`config.mk`:
```
export PLATFORM = asap7
export DESIGN_NAME = barrett_share_arb
export DESIGN_NICKNAME = d
export VERILOG_FILES = /design/src/rtl/barrett_share_arb.sv
export SDC_FILE = /design/constraint.sdc
export NUM_CORES = 1
export LEC_CHECK = 0
export ABC_AREA = 1
export BUFFER_PORTS_ARGS = -buffer_cell BUFx4_ASAP7_75t_R
export CORE_ASPECT_RATIO = 0.75
export CORE_MARGIN = 1.5
export CORE_UTILIZATION = 45
export CORNER = TC
export CTS_CLUSTER_DIAMETER = 5
export DETAILED_ROUTE_END_ITERATION = 7
export GPL_TIMING_DRIVEN = 0
export PLACE_DENSITY = 0.8
export RECOVER_POWER = 100
export SKIP_LAST_GASP = 1
export SYNTH_ARGS = -nofsm -noshare
export SYNTH_HDL_FRONTEND = slang
export SYNTH_SLANG_ARGS = --single-unit
```
`constraint.sdc`:
```
# times in ps, capacitances in fF
create_clock -name clk_i -period 360 [get_ports clk_i]
set_input_delay 72 -clock clk_i [delete_from_list [all_inputs] [get_ports clk_i]]
set_output_delay 72 -clock clk_i [all_outputs]
set_load 5 [all_outputs]
```
`src/rtl/barrett_share_arb.sv`:
```
// barrett_share_arb: round-robin share of a 2-stage Barrett reducer with a tag pipeline; BARRETT_ARB_CHECK_EN adds a sticky range check
module barrett_share_arb #(
    parameter int WIDTH   = 16,
    parameter int NREQ    = 4,
    parameter int RED_LAT = 2,
    parameter int QMOD    = 3329
) (
    input  logic                          clk_i,
    input  logic                          rst_i,
    input  logic [NREQ-1:0]               req_valid_i,
    input  logic [NREQ*2*WIDTH-1:0]       req_data_i,
    output logic [NREQ-1:0]               req_ready_o,
    input  logic [NREQ-1:0]               cfg_mask_i,
    output logic [2*WIDTH-1:0]            red_c_o,
    input  logic [12:0]                   red_r_i,
    output logic [NREQ-1:0]               rsp_valid_o,
    output logic [12:0]                   rsp_data_o,
    output logic [$clog2(NREQ)-1:0]       rsp_id_o,
    output logic [$clog2(RED_LAT+2)-1:0]  inflight_o,
    output logic                          chk_err_o
);
    localparam int IW = $clog2(NREQ);
    localparam int CW = $clog2(RED_LAT+2);
    localparam int DW = 2*WIDTH;
    localparam int TW = RED_LAT*IW;

    function automatic logic [IW-1:0] wrap(input int v);
        return IW'(v % NREQ);
    endfunction

    logic [NREQ-1:0]              w_elig;
    logic                         w_found;
    logic [IW-1:0]                w_gid;
    logic                         w_last;
    logic [IW-1:0]                r_ptr;
    logic [RED_LAT-1:0]           r_tv;
    logic [RED_LAT-1:0][IW-1:0]   r_tid;
    logic [NREQ-1:0]              r_rsp_valid;
    logic [12:0]                  r_rsp_data;
    logic [IW-1:0]                r_rsp_id;
    logic [CW-1:0]                r_inflight;

    assign w_elig = req_valid_i & cfg_mask_i;

    always_comb begin
        w_found = 1'b0;
        w_gid   = '0;
        for (int i = 0; i < NREQ; i++) begin
            if (!w_found && w_elig[wrap(int'(r_ptr) + i)]) begin
                w_found = 1'b1;
                w_gid   = wrap(int'(r_ptr) + i);
            end
        end
    end

    assign req_ready_o = w_found ? NREQ'(1) << w_gid : '0;
    assign red_c_o     = w_found ? req_data_i[w_gid*DW +: DW] : '0;
    assign w_last      = r_tv[RED_LAT-1];

    // The reducer carries no valid, so {valid,id} travels alongside it for RED_LAT clocks
    always_ff @(posedge clk_i) begin
        if (rst_i) begin
            r_ptr       <= '0;
            r_tv        <= '0;
            r_tid       <= '0;
            r_rsp_valid <= '0;
            r_rsp_data  <= '0;
            r_rsp_id    <= '0;
            r_inflight  <= '0;
        end else begin
            r_ptr       <= w_found ? wrap(int'(w_gid) + 1) : r_ptr;
            r_tv        <= (r_tv << 1) | RED_LAT'(w_found);
            r_tid       <= (r_tid << IW) | TW'(w_gid);
            r_rsp_valid <= w_last ? NREQ'(1) << r_tid[RED_LAT-1] : '0;
            r_rsp_data  <= w_last ? red_r_i : r_rsp_data;
            r_rsp_id    <= w_last ? r_tid[RED_LAT-1] : r_rsp_id;
            r_inflight  <= r_inflight + CW'(w_found) - CW'(|r_rsp_valid);
        end
    end

    assign rsp_valid_o = r_rsp_valid;
    assign rsp_data_o  = r_rsp_data;
    assign rsp_id_o    = r_rsp_id;
    assign inflight_o  = r_inflight;

`ifdef BARRETT_ARB_CHECK_EN
    logic r_chk;
    logic w_bad;

    assign w_bad = w_last && (red_r_i >= 13'(QMOD));

    always_ff @(posedge clk_i) begin
        if (rst_i) r_chk <= 1'b0;
        else r_chk <= r_chk | w_bad;
    end

    always_ff @(posedge clk_i) begin
        if (!rst_i && w_bad) $error("barrett_share_arb: id %0d result %0d out of range", r_tid[RED_LAT-1], red_r_i);
    end

    assign chk_err_o = r_chk;
`else
    assign chk_err_o = 1'b0;
`endif
endmodule
```
`asap7_excerpts/config.mk`:
```
# Some lines of asap7/config.mk
# The design's config.mk overrides what is set with ?=.
export DONT_USE_CELLS          = *x1p*_ASAP7* *xp*_ASAP7*
export DONT_USE_CELLS          += SDF* ICG*
export IO_PLACER_H             ?= M4
export IO_PLACER_V             ?= M5
export MIN_ROUTING_LAYER       ?= M2
export MIN_CLK_ROUTING_LAYER   ?= M4
export MAX_ROUTING_LAYER       ?= M7
```
`asap7_excerpts/tech.lef`:
```
# Some lines of asap7/lef/asap7_tech_1x_201209.lef
LAYER M2
  TYPE ROUTING ;
  DIRECTION HORIZONTAL ;
  WIDTH 0.018 ;
  PITCH 0.045 0.036 ;
END M2
LAYER M3
  TYPE ROUTING ;
  DIRECTION VERTICAL ;
  PITCH 0.036 ;
  WIDTH 0.018 ;
END M3
LAYER M4
  TYPE ROUTING ;
  DIRECTION HORIZONTAL ;
  PITCH 0.048 ;
  WIDTH 0.024 ;
END M4
LAYER M5
  TYPE ROUTING ;
  DIRECTION VERTICAL ;
  PITCH 0.048 ;
  WIDTH 0.024 ;
END M5
LAYER M6
  TYPE ROUTING ;
  DIRECTION HORIZONTAL ;
  PITCH 0.064 ;
  WIDTH 0.032 ;
END M6
LAYER M7
  TYPE ROUTING ;
  DIRECTION VERTICAL ;
  PITCH 0.064 ;
  WIDTH 0.032 ;
  TYPE ROUTING ;
  DIRECTION VERTICAL ;
END M7
# Some lines of asap7/lef/asap7sc7p5t_28_R_1x_220121a.lef
SITE asap7sc7p5t
  CLASS CORE ;
  SIZE 0.054 BY 0.270 ;
END asap7sc7p5t
```
`asap7_excerpts/setRC.tcl`:
```
# Some lines of asap7/setRC.tcl
# Resistance in kohm and capacitance in fF, per um of wire. Final timing uses extracted values instead.
set_layer_rc -layer M2 -resistance 4.62311E-02 -capacitance 1.84542E-01
set_layer_rc -layer M3 -resistance 3.63251E-02 -capacitance 1.53955E-01
set_layer_rc -layer M4 -resistance 2.03083E-02 -capacitance 1.89434E-01
set_layer_rc -layer M5 -resistance 1.93005E-02 -capacitance 1.71593E-01
set_layer_rc -layer M6 -resistance 1.18619E-02 -capacitance 1.76146E-01
set_layer_rc -layer M7 -resistance 1.25311E-02 -capacitance 1.47030E-01
set_wire_rc -signal -resistance 3.23151E-02 -capacitance 1.73323E-01
set_wire_rc -clock -resistance 5.13971E-02 -capacitance 1.44549E-01
```
`asap7_excerpts/cells.lib`:
```
/* Excerpt of the cell library that the flow read, with its values unchanged. It holds, for a
   selection of cell families, the type with the most total area after synthesis of the first run.
   It also covers part of the worst setup path after synthesis of the first run. Some of that path's
   arcs have their delay table, with only the index points near the path's slews and loads. The
   other tables are samples, cut to their first index points. All files have the units and
   conditions of the first. Other cells, attributes and tables are omitted. */
/* asap7/lib/NLDM/asap7sc7p5t_AO_RVT_TT_nldm_211120.lib.gz */
library (asap7sc7p5t_AO_RVT_TT_nldm_211120) {
  delay_model : table_lookup;
  capacitive_load_unit (1,ff);
  leakage_power_unit : "1pW";
  time_unit : "1ps";
  voltage_unit : "1V";
  input_threshold_pct_fall : 50;
  input_threshold_pct_rise : 50;
  nom_temperature : 25;
  nom_voltage : 0.7;
  output_threshold_pct_fall : 50;
  output_threshold_pct_rise : 50;
  slew_lower_threshold_pct_fall : 10;
  slew_lower_threshold_pct_rise : 10;
  slew_upper_threshold_pct_fall : 90;
  slew_upper_threshold_pct_rise : 90;
  operating_conditions (PVT_0P7V_25C) {
    process : 1;
    temperature : 25;
    voltage : 0.7;
  }
  lu_table_template (delay_template_7x7_x1) {
    variable_1 : input_net_transition;
    variable_2 : total_output_net_capacitance;
  }
  power_lut_template (power_template_7x7_x1) {
    variable_1 : input_transition_time;
    variable_2 : total_output_net_capacitance;
  }
  cell (AOI21x1_ASAP7_75t_R) {
    area : 0.11664;
    leakage_power () {
      value : 126.959;
    }
    pin (Y) {
      direction : output;
      function : "(!A1 * !B) + (!A2 * !B)";
      timing () {
        related_pin : "A1";
        timing_sense : negative_unate;
        timing_type : combinational;
        cell_rise (delay_template_7x7_x1) {
          index_1 ("20, 40, 80");
          index_2 ("0.36, 0.72, 1.44, 2.88");
          values ( \
            "11.3523, 13.1862, 16.4899, 22.2574", \
            "14.0244, 16.2676, 20.1967, 27.066", \
            "17.652, 20.5983, 25.655, 34.1031" \
          );
        }
      }
      internal_power () {
        related_pin : "B";
        when : "(!A1 * !A2)";
        rise_power (power_template_7x7_x1) {
          index_1 ("5, 10");
          index_2 ("0.36, 0.72, 1.44");
          values ( \
            "0.253657, 0.257604, 0.26242", \
            "0.247912, 0.252821, 0.257262" \
          );
        }
      }
    }
    pin (A1) {
      direction : input;
      capacitance : 1.11252;
      rise_capacitance : 1.09883;
      fall_capacitance : 1.11252;
    }
    pin (A2) {
      direction : input;
      capacitance : 0.963289;
      rise_capacitance : 0.963289;
      fall_capacitance : 0.962465;
    }
    pin (B) {
      direction : input;
      capacitance : 1.13437;
      rise_capacitance : 1.13437;
      fall_capacitance : 1.1324;
    }
  }
}
/* asap7/lib/NLDM/asap7sc7p5t_INVBUF_RVT_TT_nldm_220122.lib.gz */
library (asap7sc7p5t_INVBUF_RVT_TT_nldm_211120) {
  lu_table_template (delay_template_7x7_x1) {
    variable_1 : input_net_transition;
    variable_2 : total_output_net_capacitance;
  }
  cell (BUFx6f_ASAP7_75t_R) {
    area : 0.1458;
    pin (Y) {
      direction : output;
      function : "A";
      timing () {
        related_pin : "A";
        timing_sense : positive_unate;
        timing_type : combinational;
        cell_fall (delay_template_7x7_x1) {
          index_1 ("5, 10, 20, 40, 80");
          index_2 ("2.88, 5.76, 11.52, 23.04");
          values ( \
            "15.8558, 18.1043, 21.8641, 28.5753", \
            "17.6858, 19.9362, 23.7036, 30.4251", \
            "21.2604, 23.4789, 27.2467, 33.9522", \
            "27.2737, 29.6023, 33.501, 40.2615", \
            "35.5785, 38.1133, 42.1747, 49.1103" \
          );
        }
      }
    }
    pin (A) {
      direction : input;
      capacitance : 1.20287;
      rise_capacitance : 1.20169;
      fall_capacitance : 1.20287;
    }
  }
  cell (INVx1_ASAP7_75t_R) {
    area : 0.04374;
    pin (Y) {
      direction : output;
      function : "!A";
      timing () {
        related_pin : "A";
        timing_sense : negative_unate;
        timing_type : combinational;
        cell_fall (delay_template_7x7_x1) {
          index_1 ("40, 80, 160");
          index_2 ("0.72, 1.44, 2.88, 5.76");
          values ( \
            "13.269, 17.8226, 24.5832, 35.049", \
            "17.3575, 23.7179, 33.1966, 47.1425", \
            "22.5185, 31.2389, 44.3655, 63.7283" \
          );
        }
      }
    }
    pin (A) {
      direction : input;
      capacitance : 0.619928;
      rise_capacitance : 0.619928;
      fall_capacitance : 0.619647;
    }
  }
}
/* asap7/lib/NLDM/asap7sc7p5t_OA_RVT_TT_nldm_211120.lib.gz */
library (asap7sc7p5t_OA_RVT_TT_nldm_211120) {
  lu_table_template (delay_template_7x7_x1) {
    variable_1 : input_net_transition;
    variable_2 : total_output_net_capacitance;
  }
  cell (OAI21x1_ASAP7_75t_R) {
    area : 0.11664;
    leakage_power () {
      value : 140.085;
    }
    pin (Y) {
      direction : output;
      function : "(!A1 * !A2) + (!B)";
      timing () {
        related_pin : "A2";
        timing_sense : negative_unate;
        timing_type : combinational;
        cell_rise (delay_template_7x7_x1) {
          index_1 ("10, 20, 40");
          index_2 ("1.44, 2.88, 5.76");
          values ( \
            "14.5349, 20.1832, 31.3675", \
            "17.2087, 22.8561, 34.0502", \
            "21.4119, 27.9083, 39.3948" \
          );
        }
      }
    }
    pin (A1) {
      direction : input;
      capacitance : 1.1124;
      rise_capacitance : 1.1124;
      fall_capacitance : 1.09705;
    }
    pin (A2) {
      direction : input;
      capacitance : 0.952497;
      rise_capacitance : 0.952497;
      fall_capacitance : 0.952422;
    }
    pin (B) {
      direction : input;
      capacitance : 1.25069;
      rise_capacitance : 1.24855;
      fall_capacitance : 1.25069;
    }
  }
}
/* asap7/lib/NLDM/asap7sc7p5t_SEQ_RVT_TT_nldm_220123.lib */
library (asap7sc7p5t_SEQ_RVT_TT_nldm_220123) {
  lu_table_template (delay_template_7x7) {
    variable_1 : input_net_transition;
    variable_2 : total_output_net_capacitance;
  }
  cell (DFFHQNx1_ASAP7_75t_R) {
    area : 0.2916;
    leakage_power () {
      value : 229.737;
    }
    pin (QN) {
      direction : output;
      function : "IQN";
      timing () {
        related_pin : "CLK";
        timing_sense : non_unate;
        timing_type : rising_edge;
        cell_fall (delay_template_7x7) {
          index_1 ("5, 10");
          index_2 ("5.76, 11.52");
          values ( \
            "71.3712, 92.0028", \
            "73.1098, 93.7363" \
          );
        }
      }
    }
    pin (CLK) {
      direction : input;
      capacitance : 0.474736;
      rise_capacitance : 0.474467;
      fall_capacitance : 0.474736;
    }
    pin (D) {
      direction : input;
      capacitance : 0.558822;
      rise_capacitance : 0.558822;
      fall_capacitance : 0.555706;
    }
    ff (IQN,IQNN) {
      clocked_on : "CLK";
      next_state : "!D";
    }
  }
}
/* asap7/lib/NLDM/asap7sc7p5t_SIMPLE_RVT_TT_nldm_211120.lib.gz */
library (asap7sc7p5t_SIMPLE_RVT_TT_nldm_211120) {
  lu_table_template (delay_template_7x7_x1) {
    variable_1 : input_net_transition;
    variable_2 : total_output_net_capacitance;
  }
  cell (NOR2x1_ASAP7_75t_R) {
    area : 0.08748;
    leakage_power () {
      value : 82.0628;
    }
    pin (Y) {
      direction : output;
      function : "(!A * !B)";
      timing () {
        related_pin : "B";
        timing_sense : negative_unate;
        timing_type : combinational;
        cell_fall (delay_template_7x7_x1) {
          index_1 ("10, 20, 40");
          index_2 ("2.88, 5.76");
          values ( \
            "16.4448, 25.7787", \
            "19.867, 29.299", \
            "26.2043, 36.3938" \
          );
        }
      }
    }
    pin (A) {
      direction : input;
      capacitance : 1.00136;
      rise_capacitance : 0.963743;
      fall_capacitance : 1.00136;
    }
    pin (B) {
      direction : input;
      capacitance : 1.01718;
      rise_capacitance : 1.01718;
      fall_capacitance : 1.01471;
    }
  }
}
```
### Yosys cells after proc, flatten, opt, wreduce, memory -nomap -nowiden

Index checks and enable logic that the tools add are counted.

| operators by class | value |
|---|---|
| add/subtract/negate cells | 6 |
| $lt $le $gt $ge | 4 |
| shifts and indexed selects | 3 |
| mux-type cells | 18 |
| bitwise logic cells | 4 |
| reduce and logical (&&, ||, !) cells | 8 |

Operators by type and width:

| cell | count |
|---|---|
| variable part select 128 x 8 -> 32 bit | 1 |
| 2-to-1 mux 32 bit | 1 |
| less-than comparator 2 x 3 -> 1 bit, second input constant | 4 |
| binary-select mux 1 bit (select 2 bit) | 4 |
| 2-to-1 mux 1 bit | 8 |
| 2-to-1 mux 2 bit | 4 |
| << shifter 1 x 2 -> 4 bit, first input constant | 2 |
| adder 2 x 1 -> 2 bit, second input constant | 2 |
| adder 2 bit, second input constant | 2 |
| bitwise AND 4 bit | 1 |
| 2-to-1 mux 4 bit | 1 |
| OR 4 x 2 -> 4 bit | 1 |
| OR reduction 4 bit | 1 |
| logical AND 1 bit | 3 |
| zero test 1 bit | 3 |
| adder 2 x 1 -> 2 bit | 1 |
| OR 2 x 1 -> 2 bit | 1 |
| OR reduction 2 bit | 1 |
| subtractor 2 x 1 -> 2 bit | 1 |
| NOT 1 bit | 1 |

| word-level totals | value |
|---|---|
| register bits | 29 |
| input bits | 151 |
| word-level logic and storage cells | 51 |

### Logic depth before layout (Yosys ltp)

Gate-level depths: netlist of the first run.

| depth | value |
|---|---|
| depth in word-level cells | 15 |
| gate-level depth with buffers | 12 |

### Worst setup path before layout of the first run

OpenSTA, ideal clock, no wires.

| timing | value |
|---|---|
| kind | register to output |
| start | register r_ptr[0] |
| end | output port red_c_o[0] |
| arrival time | 334.5 ps |
| path slack | -46.5 ps |
| stages on the path, launching flop included | 13 |
| buffers on the path | 3 |
| path through | DFFHQNx1 -> BUFx12f -> AOI21x1 -> INVx1 -> AOI21x1 -> NOR2x1 -> OAI21x1 -> OAI21x1 -> BUFx6f -> BUFx6f -> NOR2x1 -> OAI21x1 -> AOI21x1 |

| between the ends | value |
|---|---|
| word-level cells in the longest chain between the ends | 14 |
| elaborated cells between the ends (all ways) | 27 |
| those cells by class | add/sub (3); shift (1); mux (17); reduce/logical (6) |

RTL lines:

| item | RTL line | text |
|---|---|---|
| from (decl) | 35 | `logic [IW-1:0] r_ptr;` |
| from (signal assigned) | 71 | `r_ptr <= w_found ? wrap(int'(w_gid) + 1) : r_ptr;` |
| branches (longest 13 deep; another with adder 2 x 1 -> 2 bit) | - |  |
| 2-to-1 mux 32 bit * | 57 | `assign red_c_o = w_found ? req_data_i[w_gid*DW +: DW] : '0;` |
| to (decl) | 14 | `output logic [2*WIDTH-1:0] red_c_o,` |

Mark *: on every way between the ends. The select of a mux whose other input is x is not followed.

### Worst setup path in the final report of the first run

| timing | value |
|---|---|
| start | register r_ptr[0] |
| end | output port red_c_o[16] |

Same word-level chain as after synthesis.

### The excerpt's cells in the synthesized netlist of the first run

Instances and area:

| cell type | count | area of all instances (µm²) |
|---|---|---|
| AOI21x1 | 112 | 13.064 |
| OAI21x1 | 73 | 8.515 |
| DFFHQNx1 | 29 | 8.456 |
| NOR2x1 | 87 | 7.611 |
| INVx1 | 160 | 6.998 |
| BUFx6f | 7 | 1.021 |
| other types (19) | 106 | 11.154 |
| all cells | 574 | 56.818 |

### Slew, load and delay along the worst setup path after synthesis of the first run

OpenSTA, ideal clock, no wires.

| launch | value |
|---|---|
| kind | register to output |
| launch clock arrival | 0.0 ps |

Arc by arc:

| cell type | pins | edges | input transition (ps) | fanout | output load (fF) | arc delay (ps) |
|---|---|---|---|---|---|---|
| DFFHQNx1 | CLK -> QN | rise -> fall | 0.0 | 4 | 6.16 | 71.1 |
| BUFx12f | A -> Y | fall -> fall | 55.6 | 10 | 10.57 | 32.9 |
| AOI21x1 | B -> Y | fall -> rise | 13.3 | 4 | 3.90 | 25.5 |
| INVx1 | A -> Y | rise -> fall | 40.6 | 2 | 1.65 | 18.9 |
| AOI21x1 | A1 -> Y | fall -> rise | 20.8 | 1 | 1.02 | 14.7 |
| NOR2x1 | B -> Y | rise -> fall | 17.6 | 3 | 2.92 | 19.2 |
| OAI21x1 | A2 -> Y | fall -> rise | 26.3 | 2 | 1.88 | 20.3 |
| OAI21x1 | B -> Y | rise -> fall | 27.7 | 5 | 3.34 | 22.9 |
| BUFx6f | A -> Y | fall -> fall | 29.0 | 10 | 11.84 | 30.3 |
| BUFx6f | A -> Y | fall -> fall | 18.5 | 10 | 10.15 | 25.8 |
| NOR2x1 | B -> Y | fall -> rise | 16.3 | 1 | 0.95 | 12.4 |
| OAI21x1 | A2 -> Y | rise -> fall | 15.1 | 1 | 0.96 | 10.9 |
| AOI21x1 | A2 -> Y | fall -> rise | 15.0 | 1 | 5.00 | 29.7 |

| at the end point | value |
|---|---|
| arrival time | 334.5 ps |
| required time | 288.0 ps |
| path slack | -46.5 ps |

==> results of run 1 <==
==> worst max-delay path, cell delays in order (launching register included) <==
cell and delay [ps]:
DFFHQNx2 77, BUFx3 30, XOR2x2 43, OAI21x1 19
NAND2x2 22, NAND2x1 13, OAI21x1 20, NOR2x2 22
INVx4 21, BUFx12f 25, OAI21x1 16, AOI21x1 18
BUFx6f 24
==> cell families (layout without fill, tap and decap cells) <==
kind of cell           Yosys count  count (layout)  synth area share [%]
AND/OR/NAND/NOR                120             121                  19.0
AO/OA/AOI/OAI                  219             219                  44.2
XOR/XNOR                         4               4                  1.13
other                            1               1                0.0770
flip-flops                      29              29                  14.9
buffers and inverters          201             442                  20.8
==> registers in the layout, summed over array words and instances (netlist names) <==
| name | cells |
|---|---|
| inflight_o | 2 |
| r_ptr | 2 |
| r_tid | 4 |
| r_tv | 2 |
| rsp_data_o | 13 |
| rsp_id_o | 2 |
| rsp_valid_o | 4 |
==> per-layer routing <==
| metal | global-route usage, % | routed length [µm] |
|---|---|---|
| M3 | 18.1 | 745 |
| M6 | 0 | 0 |
| M2 | 19.9 | 619 |
| M4 | 4.30 | 184 |
| M5 | 6.20 | 196 |
| M7 | 0 | 0 |
==> worst paths after layout <==
| path | from | endpoint | slack [ps] | depth (start not counted) |
|---|---|---|---|---|
| min | rst_i | r_ptr[0] | 40 | 2 |
| max | r_ptr[0] | red_c_o[16] | -126 | 12 |
| min reg2reg | r_tid[0] | r_tid[2] | 48 | 1 |
| max reg2reg | r_ptr[0] | r_ptr[1] | 8 | 12 |
==> layout make-up <==
| cell class | instances | area [µm²] |
|---|---|---|
| Tie cell | 1 | 0.0437 |
| Sequential cell | 29 | 8.47 |
| Inverter | 163 | 7.30 |
| Fill cell | 657 | 33.6 |
| Multi-Input combinational cell | 344 | 37.7 |
| Clock buffer | 6 | 0.714 |
| Clock inverter | 2 | 0.146 |
| Tap cell | 70 | 2.04 |
| Timing Repair Buffer | 233 | 25.3 |
| Buffer | 38 | 7.14 |
==> metrics by stage <==
step                      setup WS [ps]  utilization, %  setup TNS, ps  std cells  hold slack, ps
final                              -126            72.5          -4309        886            39.6
after global routing               -143            72.5          -4895        886            38.9
after CTS                          -120            70.2          -4208        877            39.5
after detailed placement          -89.4            65.5          -3003        850            49.8
after global placement            -85.4            65.5          -2907        850            49.3
after floorplan                   -42.8               -          -1428        574            48.9
==> cell usage in the layout, fill, tap and decap left out, types with 5 or more instances in the layout <==
cell type | synthesis | final
AND2x2 | 6 | 5
NOR2x1 | 87 | 72
NAND2x2 | 2 | 5
BUFx12f | 5 | 22
INVx1 | 160 | 159
BUFx4 | 0 | 177
OAI21x1 | 73 | 73
NOR2x2 | 2 | 17
BUFx4f | 4 | 10
NAND2x1 | 17 | 15
OA21x2 | 30 | 30
DFFHQNx1 | 29 | 28
BUFx3 | 7 | 24
BUFx2 | 13 | 6
BUFx6f | 7 | 36
AOI21x1 | 112 | 112
==> timing repair <==
item,in CTS,in global routing
gates resized for setup,103,36
setup buffers,17,7
gates cloned,2,3
pin swaps,8,27
setup endpoints to repair,36,37
==> summary.md, run 1 <==
| Metric | Value |
|---|---|
| 1st-pass router iterations | 4 |
| CTS root buf | BUFx4 |
| Final setup margin | -126 ps |
| Core area | around 120 µm² |
| Synth top cells by count | INVx1 (160), AOI21x1 (112), NOR2x1 (87) |
| Total global routing overflow | 0 |
| Vias in the first global route | around 5500 |
| Clk buf depth | 2 |
| Yosys top cell by area | AOI21x1 |
| IO buf count | 206 |
| Top cells by area, synth | AOI21x1 (23%), OAI21x1 (15%), DFFHQNx1 (15%), NOR2x1 (13%), INVx1 (12%) |
| Setup violators final | 36 |
| Slew HR | approximately four fifths |
| RSZ-0062 raised after global routing | true |
| Pins Over Slew Limit | 0 |
| Top_reg_cell synth | DFFHQNx1 |
| Yosys reg bits | 29 |
| GPL Wtd Cong | between 0.5 and 0.6 |
| Avg Cell Area, Syn | roughly 0.1 µm² |
| Max Cap Viol | 0 |
| Slew @ Worst Pin | 64.1 ps |
| Routed wire length | 1.75 mm |
| Netlist cell types | 25 |
| Sequential fraction of the synthesis area | about 15% |
| Ys Warns | 1 |
| Final Hold Viols | 0 |
| Area growth from synthesis to layout | 56.4% |
| Setup crit end kind | output port |
| Clock Sinks | 29 |
| Reg clk slew, reported paths | about 20 ps |
| Ys async rst share | 0% |
| Placed cell area | 80.2 µm² |
| Post-DP HPWL | between 1 and 1.5 mm |
| Run status | finished, violations left |
| DIE HEIGHT | 12.7 µm |
| Vias per std cell | 6.19 |
| DR vias | approximately 5500 |
| Critical Path AT | 414 ps |
| Synth Net Count | roughly 730 |
| Share of Yosys cell area claimed by the top area cell type | ~23% |
| DRC viols | 0 |
| Max FO, Critical Path | 10 |
| Mapped Cells | around 570 |
| Clock Latency Late Sink | approximately 53 ps |
| H-Tree Depth | 2 |
| Fin crit period | 486 ps |
| Hold Path Class | in2reg |
| Share of cells above drive strength 1 | about 42% |
| Row count | 35 |
| WS Path Type | reg2out |
| Die Area | 203 µm² |
| Ant diodes | 0 |
| Ports | approximately 210 |
| First-pass GRT wire length | roughly 2.6 mm |
| Num CTS Buffers | 5 |
| Initial Utilization | between 40% and 50% |
| Initial DRC count | 67 |
| Post-DRT Antenna Nets | 0 |
| Crit share post-route | 135% |
| Clock skew | roughly 2.3 ps |
| Mapped cell area | between 50 and 60 µm² |
| Total GRT Usage | about a tenth |
| Cell area after layout | 88.8 µm² |
| Routed wire length per instance | between 1.5 and 2 µm |
| CTS tree | built |
| Top-count cell post-synth | INVx1 |
| Cts hold-fix bufs | 0 |
| Startpoint types | flip-flop |
| Die W | about 16 µm |
| Post-layout net count | just under 1000 |
| Achievable frequency | roughly 2100 MHz |
| Largest net degree at the start of global routing | 11 |
| Violated checks | negative setup slack |
| WP data required | around 290 ps |
Power of run 1 is left out: the tool's default activity adds up to more than one toggle a clock period on the data nets, which glitch-free logic cannot reach.
==> run 2, diff against run 1 <==
--- a/config.mk
+++ b/config.mk
@@ -6,16 +6,18 @@
 export NUM_CORES = 1
 export LEC_CHECK = 0
 export ABC_AREA = 1
-export BUFFER_PORTS_ARGS = -buffer_cell BUFx4_ASAP7_75t_R
 export CORE_ASPECT_RATIO = 0.75
 export CORE_MARGIN = 1.5
-export CORE_UTILIZATION = 45
+export CORE_UTILIZATION = 55
 export CORNER = TC
 export CTS_CLUSTER_DIAMETER = 5
+export CTS_CLUSTER_SIZE = 8
 export DETAILED_ROUTE_END_ITERATION = 7
+export DONT_BUFFER_PORTS = 1
 export GPL_TIMING_DRIVEN = 0
-export PLACE_DENSITY = 0.8
+export PLACE_DENSITY = 0.76
 export RECOVER_POWER = 100
+export SKIP_CTS_REPAIR_TIMING = 1
 export SKIP_LAST_GASP = 1
 export SYNTH_ARGS = -nofsm -noshare
 export SYNTH_HDL_FRONTEND = slang
==> run 2 against run 1 <==
  * Utilization fell by 8.9 points
  * Wire length fell by 18%
  * Cell area fell by 27%
  * Final cell count fell by 24%
  * Via count fell by 18%
  * The run still ends with negative setup slack unresolved
  * Clock-buffer cell count rose by 1
  * Clock skew rose by 0.50 ps
==> summary.md, run 2 (same netlist as run 1, synthesis figures left out) <==
| Metric | Value |
|---|---|
| Slew HR | 78.5% (-1.5 points) |
| Violated checks | negative setup slack |
| Achievable frequency | 2110 MHz (+2.7%) |
| Final setup margin | -113 ps (+12.6 ps) |
| Setup violators final | 36 (unchanged) |
| Setup crit end kind | output port |
| Post-DRT Antenna Nets | 0 (unchanged) |
| Run status | finished, violations left |
| Fill cells | 582 (-11%) |
| Max reg flops | 13 (unchanged) |
| DIE HEIGHT | 11.8 µm (-7.3%) |
| Vias in the first global route | 4344 (-21%) |
| Clk buf depth | 2 (unchanged) |
| DRC viols | 0 (unchanged) |
| Total GRT Usage | 9.34% (-0.51 points) |
| Largest net degree at the start of global routing | 11 (unchanged) |
| Row count | 32 (-8.6%) |
| Post-DP HPWL | 1.20 mm (-17%) |
| Initial DRC count | 53 (-21%) |
| Pins Over Slew Limit | 0 (unchanged) |
| First-pass GRT wire length | 2.11 mm (-20%) |
| Startpoint types | flip-flop |
| Vias per std cell | 6.71 (+8.4%) |
| Max Cap Viol | 0 (unchanged) |
| IO buf count | 0 (-100%) |
| Reg clk slew, reported paths | 20 ps (about the same) |
| Commonest non-fill, non-tap cell in the layout | INVx1 |
| Clock Sinks | 29 (unchanged) |
| Routed wire length per instance | 2.13 µm (+8.0%) |
| Die W | 14.7 µm (-7.8%) |
| Most frequent cells in the layout | INVx1 (159), AOI21x1 (112), NOR2x1 (78), OAI21x1 (73), OA21x2 (30) |
| Share of cells above drive strength 1 | 22.0% (-20 points) |
| Crit share post-route | 131% (-3.5 points) |
| Routed wire length | 1.43 mm (-18%) |
| TNS Setup | -3922 ps (+387 ps) |
| Ports | 209 (unchanged) |
| WS Path Type | reg2out |
| Clock skew | 2.76 ps (+0.501 ps) |
| Die Area | 174 µm² (-14%) |
| Slew @ Worst Pin | 68.9 ps (+4.79 ps) |
| Critical Path AT | 401 ps (-13 ps) |
| Initial Utilization | 56.1% (+9.7 points) |
| Post-layout net count | 760 (-21%) |
| H-Tree Depth | 2 (unchanged) |
| 1st-pass router iterations | 3 (-1) |
| Core area | 101 µm² (-17%) |
| Hold Path Class | in2reg |
| Num CTS Buffers | 5 (unchanged) |
| Final Hold Viols | 0 (unchanged) |
| Area growth from synthesis to layout | 13.5% |
| Total global routing overflow | 0 (unchanged) |
| Fin crit period | 473 ps (-12.6 ps) |
| CTS tree | built |
| Max FO, Critical Path | 8 (-2) |
| DR vias | 4522 (-18%) |
| CTS root buf | BUFx4 |
| Ant diodes | 0 (unchanged) |
| GPL Wtd Cong | 0.589 (+4.5%) |
| Clock Latency Late Sink | 54 ps (about the same) |
| RSZ-0062 raised after global routing | true |
| WP data required | 288 ps (about the same) |
-- run 2: cell types whose count changed in the layout (fill, tap and decap cells not counted), sizes merged --
cell,change
NAND2,-1
INV,-1
BUF,-204
-- run 2: area by class of cell --
cell class	count	area, µm²	share of cell area, %
Multi-Input combinational cell	343	37.2	57.7
Sequential cell	29	8.47	13.1
Clock buffer	7	0.700	1.09
Tap cell	64	1.87	2.89
Tie cell	1	0.0437	0.0678
Buffer	38	5.93	9.20
Timing Repair Buffer	28	2.93	4.55
Clock inverter	1	0.0729	0.113
Inverter	163	7.23	11.2
-- run 2: path summary, 6_finish.rpt --
kind | to | start | depth (start not counted) | slack, ps
max | red_c_o[27] | r_ptr[0] | 12 | -113
min | rsp_data_o[3] | red_r_i[3] | 2 | 39
max reg2reg | r_ptr[1] | r_ptr[0] | 11 | 22
min reg2reg | r_tid[3] | r_tid[1] | 1 | 46
-- run 2: critical path: stages (launching register included) --
cell	delay (ps)
DFFHQNx2	78
BUFx12f	29
AOI21x1	23
NOR2x1	20
NOR2x1	22
NOR2x1	20
NAND2x2	22
NOR2x2	14
NOR2x2	21
BUFx4	34
BUFx3	19
OAI21x1	11
AOI21x1	31
-- run 2: stage by stage --
stage	cells	cell area (µm²)	utilization, %	hold WS, ps	setup slack (ps)
6_report	674	64.5	63.7	38.6	-113
5_1_grt	674	64.5	63.7	36.1	-130
4_1_cts	646	59.8	59.0	37.8	-137
3_5_place_dp	638	59.0	58.3	49.2	-76.2
3_3_place_gp	638	59.0	58.3	49.2	-74.0
2_1_floorplan	574	57.1	-	48.9	-42.8
-- run 2: layer usage --
metal	share of wire [%]	wire, µm	vias up	global-route usage (%)
M7	0	0	-	0
M6	0	0	0	0
M5	12	166	0	5.21
M4	13	185	130	4.06
M3	39	564	331	16.0
M2	36	518	2243	20.9
M1	-	-	1818	-
Power of run 2 is left out for the same reason.
==> run 3, diff against run 2 <==
--- a/config.mk
+++ b/config.mk
@@ -8,17 +8,15 @@
 export ABC_AREA = 1
 export CORE_ASPECT_RATIO = 0.75
 export CORE_MARGIN = 1.5
-export CORE_UTILIZATION = 55
+export CORE_UTILIZATION = 40
 export CORNER = TC
 export CTS_CLUSTER_DIAMETER = 5
 export CTS_CLUSTER_SIZE = 8
 export DETAILED_ROUTE_END_ITERATION = 7
 export DONT_BUFFER_PORTS = 1
 export GPL_TIMING_DRIVEN = 0
-export PLACE_DENSITY = 0.76
 export RECOVER_POWER = 100
 export SKIP_CTS_REPAIR_TIMING = 1
-export SKIP_LAST_GASP = 1
 export SYNTH_ARGS = -nofsm -noshare
 export SYNTH_HDL_FRONTEND = slang
 export SYNTH_SLANG_ARGS = --single-unit
==> run 3 against run 2 <==
  * The run still ends with negative setup slack unresolved
  * Cell area up 2.0%
  * Clock skew down 0.41 ps
  * Fmax down 0.93%
  * Final cell count up 1.8%
  * Setup slack worse by 4.4 ps
==> summary.md, run 3 (same netlist as run 1, synthesis figures left out) <==
| Metric | Value |
|---|---|
| Run status | finished, violations left |
| Violated checks | negative setup slack |
| M2 WL | 564 µm (+8.9%) |
| Die Area | 223 µm² (+28%) |
| M2 usage in global routing | 16.8% (-4.2 points) |
| Clock Latency Late Sink | 53 ps (about the same) |
| Hold Path Class | in2reg |
| Initial Utilization | 41.5% (-15 points) |
| Row count | 37 (+16%) |
| Most frequent cells in the layout | INVx1 (159), AOI21x1 (112), OAI21x1 (73), NOR2x1 (72), OA21x2 (30) |
| CP endpoint | red_c_o[6] |
| M3 usage | 12.5% (-3.5 points) |
| Slew @ Worst Pin | 68.0 ps (-0.866 ps) |
| Max Cap Viol | 0 (unchanged) |
| GRT Max-Usage Layer | M2 |
| WS Path Type | reg2out |
| Place WS | -82.3 ps (-6.12 ps) |
| DIE HEIGHT | 13.3 µm (+13%) |
| First-pass GRT wire length | 2.23 mm (+5.7%) |
| Routed wire length per instance | 2.15 µm (+1.3%) |
| Final Hold Viols | 0 (unchanged) |
| Slew HR | 78.7% (+0.27 points) |
| RSZ-0062 raised after global routing | true |
| Max reg flops | 13 (unchanged) |
| DR vias | 4537 (+0.33%) |
| Reg clk slew, reported paths | 19 ps (about the same) |
| Reg2reg setup slack | 10 ps (-12 ps) |
| WP data required | 288 ps (about the same) |
| Startpoint types | flip-flop |
| Crit share post-route | 133% (+1.2 points) |
| Die W | 16.8 µm (+14%) |
| CTS tree | built |
| Commonest non-fill, non-tap cell in the layout | INVx1 |
| Clk buf depth | 2 (unchanged) |
| Total global routing overflow | 0 (unchanged) |
| Ports | 209 (unchanged) |
| Ant diodes | 0 (unchanged) |
| Critical Path AT | 405 ps (+4 ps) |
| R2R depth | 12 (+1) |
| Fin crit period | 477 ps (+4.42 ps) |
| FF-to-FF End | r_ptr[1] |
| Initial DRC count | 52 (-1.9%) |
| Area growth from synthesis to layout | 15.8% |
| Vias per std cell | 6.61 (-1.4%) |
| Setup violators final | 36 (unchanged) |
| GPL Wtd Cong | 0.531 (-9.8%) |
| Setup crit end kind | output port |
| Core area | 137 µm² (+35%) |
| Share of cells above drive strength 1 | 23.4% (+1.4 points) |
| DRC viols | 0 (unchanged) |
| Routed wire length | 1.48 mm (+3.1%) |
| M4 wire length | 152 µm (-18%) |
| Total GRT Usage | 7.61% (-1.7 points) |
| CTS root buf | BUFx4 |
| Final setup margin | -117 ps (-4.42 ps) |
| Achievable frequency | 2090 MHz (-0.93%) |
| Max FO, Critical Path | 10 (+2) |
| GR Util M4 | 3.28% (-0.78 points) |
| Clock skew | 2.35 ps (-0.414 ps) |
| Reg-to-reg critical path startpoint | r_ptr[0] |
| Vias in the first global route | 4244 (-2.3%) |
| H-Tree Depth | 2 (unchanged) |
| Clock Sinks | 29 (unchanged) |
| Post-layout net count | 762 (+0.26%) |
| Post-DP HPWL | 1.25 mm (+4.6%) |
| 1st-pass router iterations | 3 (unchanged) |
| Largest net degree at the start of global routing | 11 (unchanged) |
| Setup crit start | r_ptr[0] |
| Pins Over Slew Limit | 0 (unchanged) |
| IO buf count | 0 (unchanged) |
| Routed wl M3 | 571 µm (+1.2%) |
| Post-DRT Antenna Nets | 0 (unchanged) |
| Num CTS Buffers | 5 (unchanged) |
==> run 3: how the worst min path moves through the flow <==
stage	start	endpoint	slack [ps]	cells after the start
after floorplan	r_tid[0]	r_tid[2]	49	1
after global placement	r_tv[0]	r_tv[1]	49	1
after detailed placement	r_tid[0]	r_tid[2]	49	1
after CTS	red_r_i[1]	rsp_data_o[1]	38	2
after global routing	red_r_i[1]	rsp_data_o[1]	36	2
final	red_r_i[1]	rsp_data_o[1]	39	2
==> run 3: layout make-up <==
| class | count | area, µm² |
|---|---|---|
| Fill cell | 767 | 71.3 |
| Multi-Input combinational cell | 343 | 37.6 |
| Sequential cell | 29 | 8.47 |
| Inverter | 163 | 7.26 |
| Buffer | 38 | 5.67 |
| Timing Repair Buffer | 30 | 3.54 |
| Tap cell | 74 | 2.16 |
| Clock buffer | 8 | 0.991 |
| Tie cell | 1 | 0.0437 |
==> run 3: through the flow <==
stage / instance area [µm²] / cells / setup TNS (ps) / utilization [%] / hold slack (ps)
5_1_grt: 65.8 / 686 / -4610 / 48.0 / 35.5
2_1_floorplan: 57.1 / 574 / -1428 / - / 48.9
3_3_place_gp: 59.3 / 648 / -2727 / 43.3 / 49.2
4_1_cts: 60.3 / 656 / -4949 / 44.0 / 38.1
6_report: 65.8 / 686 / -4045 / 48.0 / 39.2
3_5_place_dp: 59.3 / 648 / -2744 / 43.3 / 49.2
==> run 3: per-layer routing <==
metal / vias to the layer above / part of all wire, %
M3: 306 / 39
M5: 2 / 13
M1: 1822 / -
M6: 0 / 0
M2: 2270 / 38
M4: 137 / 10
M7: - / 0
==> run 3: critical path, stage by stage (launching register included) <==
cell and delay, ps:
DFFHQNx2 80, BUFx12f 29, AOI21x1 26, BUFx3 26, OAI21x1 12, NAND2x2 22
NAND2x1 13, OAI21x1 19, NOR2x2 21, INVx4 18, BUFx6f 28, OAI21x1 16
AOI21x1 32
Power of run 3 is left out for the same reason.
